[config.mk]
export PLATFORM = ihp-sg13g2
export DESIGN_NAME = wide_alu_sequencer
export DESIGN_NICKNAME = d
export VERILOG_FILES = /design/src/rtl/wide_alu_sequencer.sv
export SDC_FILE = /design/constraint.sdc
export NUM_CORES = 1
export LEC_CHECK = 0
export ABC_AREA = 0
export BUFFER_PORTS_ARGS = -buffer_cell sg13g2_buf_2
export CELL_PAD_IN_SITES_DETAIL_PLACEMENT = 1
export CELL_PAD_IN_SITES_GLOBAL_PLACEMENT = 1
export CORE_UTILIZATION = 44
export CTS_CLUSTER_DIAMETER = 30
export CTS_CLUSTER_SIZE = 5
export DETAILED_ROUTE_END_ITERATION = 10
export PLACE_DENSITY = 0.92
export SYNTH_ARGS = -nofsm -noshare
export SYNTH_HDL_FRONTEND = slang
export SYNTH_SLANG_ARGS = --single-unit
[constraint.sdc]
create_clock -name clk -period 1.15 [get_ports clk]
set_clock_uncertainty 0.15 [all_clocks]
set_input_delay 0.0575 -clock clk [delete_from_list [all_inputs] [get_ports clk]]
set_output_delay 0.0575 -clock clk [all_outputs]
set_load 0.02 [all_outputs]
[src/rtl/wide_alu_sequencer.sv]
// Byte-serial controller that runs an 8-bit ALU over NBYTES operand bytes, LSB first,
// chaining carry/borrow through a registered carry and assembling the wide result.
module wide_alu_sequencer #(
    parameter int NBYTES = 4
) (
    input  logic                  clk,
    input  logic                  rst_n,
    input  logic                  start,
    input  logic [2:0]            op,
    input  logic [8*NBYTES-1:0]   a,
    input  logic [8*NBYTES-1:0]   b,
    input  logic                  cin,
    output logic                  busy,
    output logic                  done,
    output logic [8*NBYTES-1:0]   result,
    output logic                  carry,
    output logic                  zero,
    output logic [7:0]            alu_in1,
    output logic [7:0]            alu_in2,
    output logic [2:0]            alu_opcode,
    output logic                  alu_cin,
    input  logic [7:0]            alu_out,
    input  logic                  alu_cout,
    input  logic                  alu_z
);

    localparam logic [2:0] ADD_FN  = 3'd0;
    localparam logic [2:0] ADDC_FN = 3'd1;
    localparam logic [2:0] SUB_FN  = 3'd2;
    localparam logic [2:0] SUBC_FN = 3'd3;

    localparam int IDX_W = (NBYTES > 1) ? $clog2(NBYTES) : 1;
    localparam logic [IDX_W-1:0] LAST_IDX = IDX_W'(NBYTES - 1);

    typedef enum logic [1:0] {
        IDLE = 2'd0,
        RUN  = 2'd1,
        DONE = 2'd2
    } state_t;

    state_t               state_reg, state_next;
    logic [IDX_W-1:0]     idx_reg, idx_next;
    logic [8*NBYTES-1:0]  a_reg, b_reg, result_reg;
    logic [2:0]           op_reg;
    logic                 cin_reg;
    logic                 carry_reg;
    logic                 zacc_reg;

    logic [7:0]           a_bytes [NBYTES];
    logic [7:0]           b_bytes [NBYTES];
    logic [NBYTES-1:0]    byte_we;

    generate
        for (genvar gi = 0; gi < NBYTES; gi++) begin : g_bytes
            assign a_bytes[gi] = a_reg[gi*8 +: 8];
            assign b_bytes[gi] = b_reg[gi*8 +: 8];
            assign byte_we[gi] = (state_reg == RUN) && (idx_reg == IDX_W'(gi));
        end
    endgenerate

    always_comb begin
        state_next = state_reg;
        idx_next   = idx_reg;
        alu_in1    = '0;
        alu_in2    = '0;
        alu_opcode = ADD_FN;
        alu_cin    = 1'b0;
        case (state_reg)
            IDLE: begin
                if (start) begin
                    state_next = RUN;
                    idx_next   = '0;
                end
            end
            RUN: begin
                alu_in1 = a_bytes[idx_reg];
                alu_in2 = b_bytes[idx_reg];
                if (idx_reg == '0) begin
                    alu_opcode = op_reg;
                    alu_cin    = cin_reg;
                end else begin
                    // Upper bytes always consume the carry/borrow of the byte below.
                    alu_cin = carry_reg;
                    case (op_reg)
                        ADD_FN, ADDC_FN: alu_opcode = ADDC_FN;
                        SUB_FN, SUBC_FN: alu_opcode = SUBC_FN;
                        default:         alu_opcode = op_reg;
                    endcase
                end
                if (idx_reg == LAST_IDX) begin
                    state_next = DONE;
                end else begin
                    idx_next = idx_reg + 1'b1;
                end
            end
            DONE:    state_next = IDLE;
            default: state_next = IDLE;
        endcase
    end

    always_ff @(posedge clk) begin
        if (!rst_n) begin
            state_reg  <= IDLE;
            idx_reg    <= '0;
            a_reg      <= '0;
            b_reg      <= '0;
            op_reg     <= ADD_FN;
            cin_reg    <= 1'b0;
            carry_reg  <= 1'b0;
            zacc_reg   <= 1'b0;
            result_reg <= '0;
        end else begin
            state_reg <= state_next;
            idx_reg   <= idx_next;
            if (state_reg == IDLE && start) begin
                a_reg    <= a;
                b_reg    <= b;
                op_reg   <= op;
                cin_reg  <= cin;
                zacc_reg <= 1'b1;
            end
            if (state_reg == RUN) begin
                carry_reg <= alu_cout;
                zacc_reg  <= zacc_reg & alu_z;
            end
            for (int i = 0; i < NBYTES; i++) begin
                if (byte_we[i]) begin
                    result_reg[i*8 +: 8] <= alu_out;
                end
            end
        end
    end

    assign busy   = (state_reg != IDLE);
    assign done   = (state_reg == DONE);
    assign result = result_reg;
    assign carry  = carry_reg;
    assign zero   = zacc_reg;

endmodule

==> out/results.txt <==
XOR/XNOR Fraction of Synth Area -> 0%
hold_sp -> result[2]
gr ovfl total -> 0
worst flop-to-flop path startpoint -> state_reg[0]
Seq/Total Area, Yosys -> 52.5%
RSZ-0062 raised after global routing -> true
DPL Wire Length -> 20.1 mm
R2R depth -> 7
Iteration-0 DRC Markers -> 488
flop-to-flop setup slack -> -0.21 ns
Final WS setup -> -0.273 ns
Crit. End Element -> output pin
Post-Route WL -> 37.3 mm
Hold Path Depth -> 2
Hold EP -> result[2]
TritonCTS clock tree -> done
post-DR wirelength/cell -> 41.0 µm
Slew HR -> 91.1%
clk sink count -> 106
Skew-Pair Late Insertion Delay -> 0.30 ns
multi-input logic area -> 4230 µm²
Final ANT Viol Nets -> 0
largest net degree at the start of global routing -> 17
Req. time, crit path -> 0.94 ns
Storage cell area -> 5200 µm²
Leak -> 466 nW
die width -> 185 µm
failing checks -> max-fanout violations, negative setup slack
slew of the pin with the lowest slew margin -> 0.224 ns
Yosys cell types -> 23
first drt pass iteration count -> 4
worst hold slack -> 0.150 ns
Layout area overhead -> 55.9%
Setup Crit Path Kind -> reg2out
routability congestion estimate -> 0.551
Max Transition Viols Final -> 0
most common cell after layout, fill and taps aside -> buf_2
Hold Path Class -> reg2reg
mux share of post-synthesis cell area -> 10.6%
vias per cell -> 6.57
status -> finished, violations left
number of tapcells -> 0
initial antenna violation count -> 0
worst reg2reg path endpoint -> result[30]
fillers -> 1,256
Ports -> 137
Metal2 WL -> 19.7 mm
Max clock buf depth -> 2
first-pass GRT wire length -> 47.2 mm
fin cells -> 911
input/output buffers -> 136
Die Footprint -> 34,200 µm²
crit path from -> idx_reg[0]
Placed Cells incl. Taps -> 788
cell type with the highest aggregate area in the netlist -> dfrbpq_1
post-synth top area share -> 52.5%
most frequent cells in the layout -> 143 x buf_2, 106 x tiehi, 102 x dfrbpq_1, 80 x o21ai_1, 80 x dlygate4sd3_1
count of final setup violators -> 91
f_max -> 0.703 GHz
vias in the first global route -> 5,804
maxcap violations -> 0
largest family of logic cells by synthesized area -> simple AND/OR/NAND/NOR gates
P per Cell Area -> 652 nW/µm²
global-route usage over all layers -> 12.7%
post-route DRC violation count -> 0
Simple-Gate Fraction of Synth Area -> 16.6%
Post-Synthesis Cell Area -> 9890 µm²
Starting Density -> 44.9%
CP startpoint kind -> flip-flop
antenna cells -> 0
detailed-route via count -> 5,981
maximum VDD drop -> 15,900 µV
Metal3 wire length -> 13.8 mm
Worst Path Arrival -> 1.22 ns
Metal4 wire length -> 3.88 mm
Root Buffer -> buf_8
CP Max Fanout -> 6
register bit total from synthesis -> 106
share of cells above drive strength 1 -> 29.1%
die height -> 185 µm
Compound-Gate Fraction of Synth Area -> 14.3%
minimum clock period -> 1.42 ns
Post-layout nets -> 988
post-synthesis cell count -> 519
clk slew on worst S/H paths -> 0.03 ns
total CTS buffers -> 17
synth warn -> 1
Site Rows -> 39
max-fanout violation count -> 1
H-tree levels -> 4
Final Hold Vio Count -> 0
leading post-synthesis cells by cell area -> dfrbpq_1 53%, nand3b_1 8.9%, o21ai_1 7.3%, a21oi_1 6.7%, mux4_1 6.2%
syn avg cell area -> 19.0 µm²
period utilization -> 124%
core area -> 22,000 µm²
==> cells by family after synthesis <==
kind of cell / after synthesis
buffers and inverters: 62
DFF: 106
AOI/OAI and AO/OA: 155
and+or+nand+nor: 155
muxes: 40
other: 1
==> metal layers <==
| metal | part of all wire, % | GRT usage, % | up-vias |
|---|---|---|---|
| Metal5 | 0.032 | 0 | - |
| Metal4 | 10 | 1.13 | 2 |
| Metal3 | 37 | 16.7 | 377 |
| Metal2 | 53 | 34.9 | 2980 |
| Metal1 | - | - | 2622 |
==> Yosys cell counts, drive strengths merged <==
library cell and count:
buf 59, or2 1, a21o 1, mux2 24, a21oi 73, nor2b 5
mux4 16, nand2b 3, dfrbpq 106, and3 1, a22oi 1, tiehi 1
nand2 12, inv 3, o21ai 80, nand3 10, nand3b 69, nor2 2
and2 52
==> report_power, final <==
part           total [mW]  internal, mW  switching [mW]
clock network        3.28          2.10            1.18
registers            5.31          5.21          0.0972
logic                1.46         0.782           0.674
==> through the flow <==
stage / util [%] / worst slack (ns) / power (mW) / area (µm²) / TNS, ns
floorplan: - / 0.139 / 5.90 / 10600 / 0
global placement: 54.9 / 0.0465 / 6.19 / 12100 / 0
detailed placement: 54.9 / -0.0466 / 6.24 / 12100 / -0.225
CTS: 65.7 / -0.197 / 9.68 / 14500 / -4.16
global route: 70.0 / -0.311 / 10.3 / 15400 / -14.36
finish: 70.0 / -0.273 / 10.0 / 15400 / -9.55
==> worst max path at each step <==
stage	slack (ns)	to
after detailed placement	-0.05	a_reg[18]
after floorplan	0.14	alu_in1[5]
after global placement	0.05	alu_in2[0]
after CTS	-0.20	alu_in2[4]
final	-0.27	alu_cin
after global routing	-0.31	alu_cin
==> area by class of cell <==
cell class,instances,share of cell area [%]
clock inverters,6,0.212
inverters,3,0.106
repair buffers,323,28.6
tie cells,106,4.99
flip-flops and latches,106,33.7
multi-input cells,350,27.5
clock buffers,17,4.86
==> critical path, stage by stage, from the launching register on <==
cell and delay [ns]:
dfrbpq_2 0.26, buf_1 0.12, buf_8 0.09, nor2_2 0.10, nand2_1 0.11, a21oi_1 0.09, buf_2 0.14
==> repair_timing <==
| action | 4_1_cts | 5_1_grt |
|---|---|---|
| gates resized for setup | 44 | 114 |
| hold endpoints to repair | 104 | 0 |
| endpoints found under the setup margin | 50 | 123 |
| pin swaps | 8 | 36 |
| hold buffers | 80 | 0 |
| setup buffers | 7 | 16 |
(Power assumes the default switching activity.)
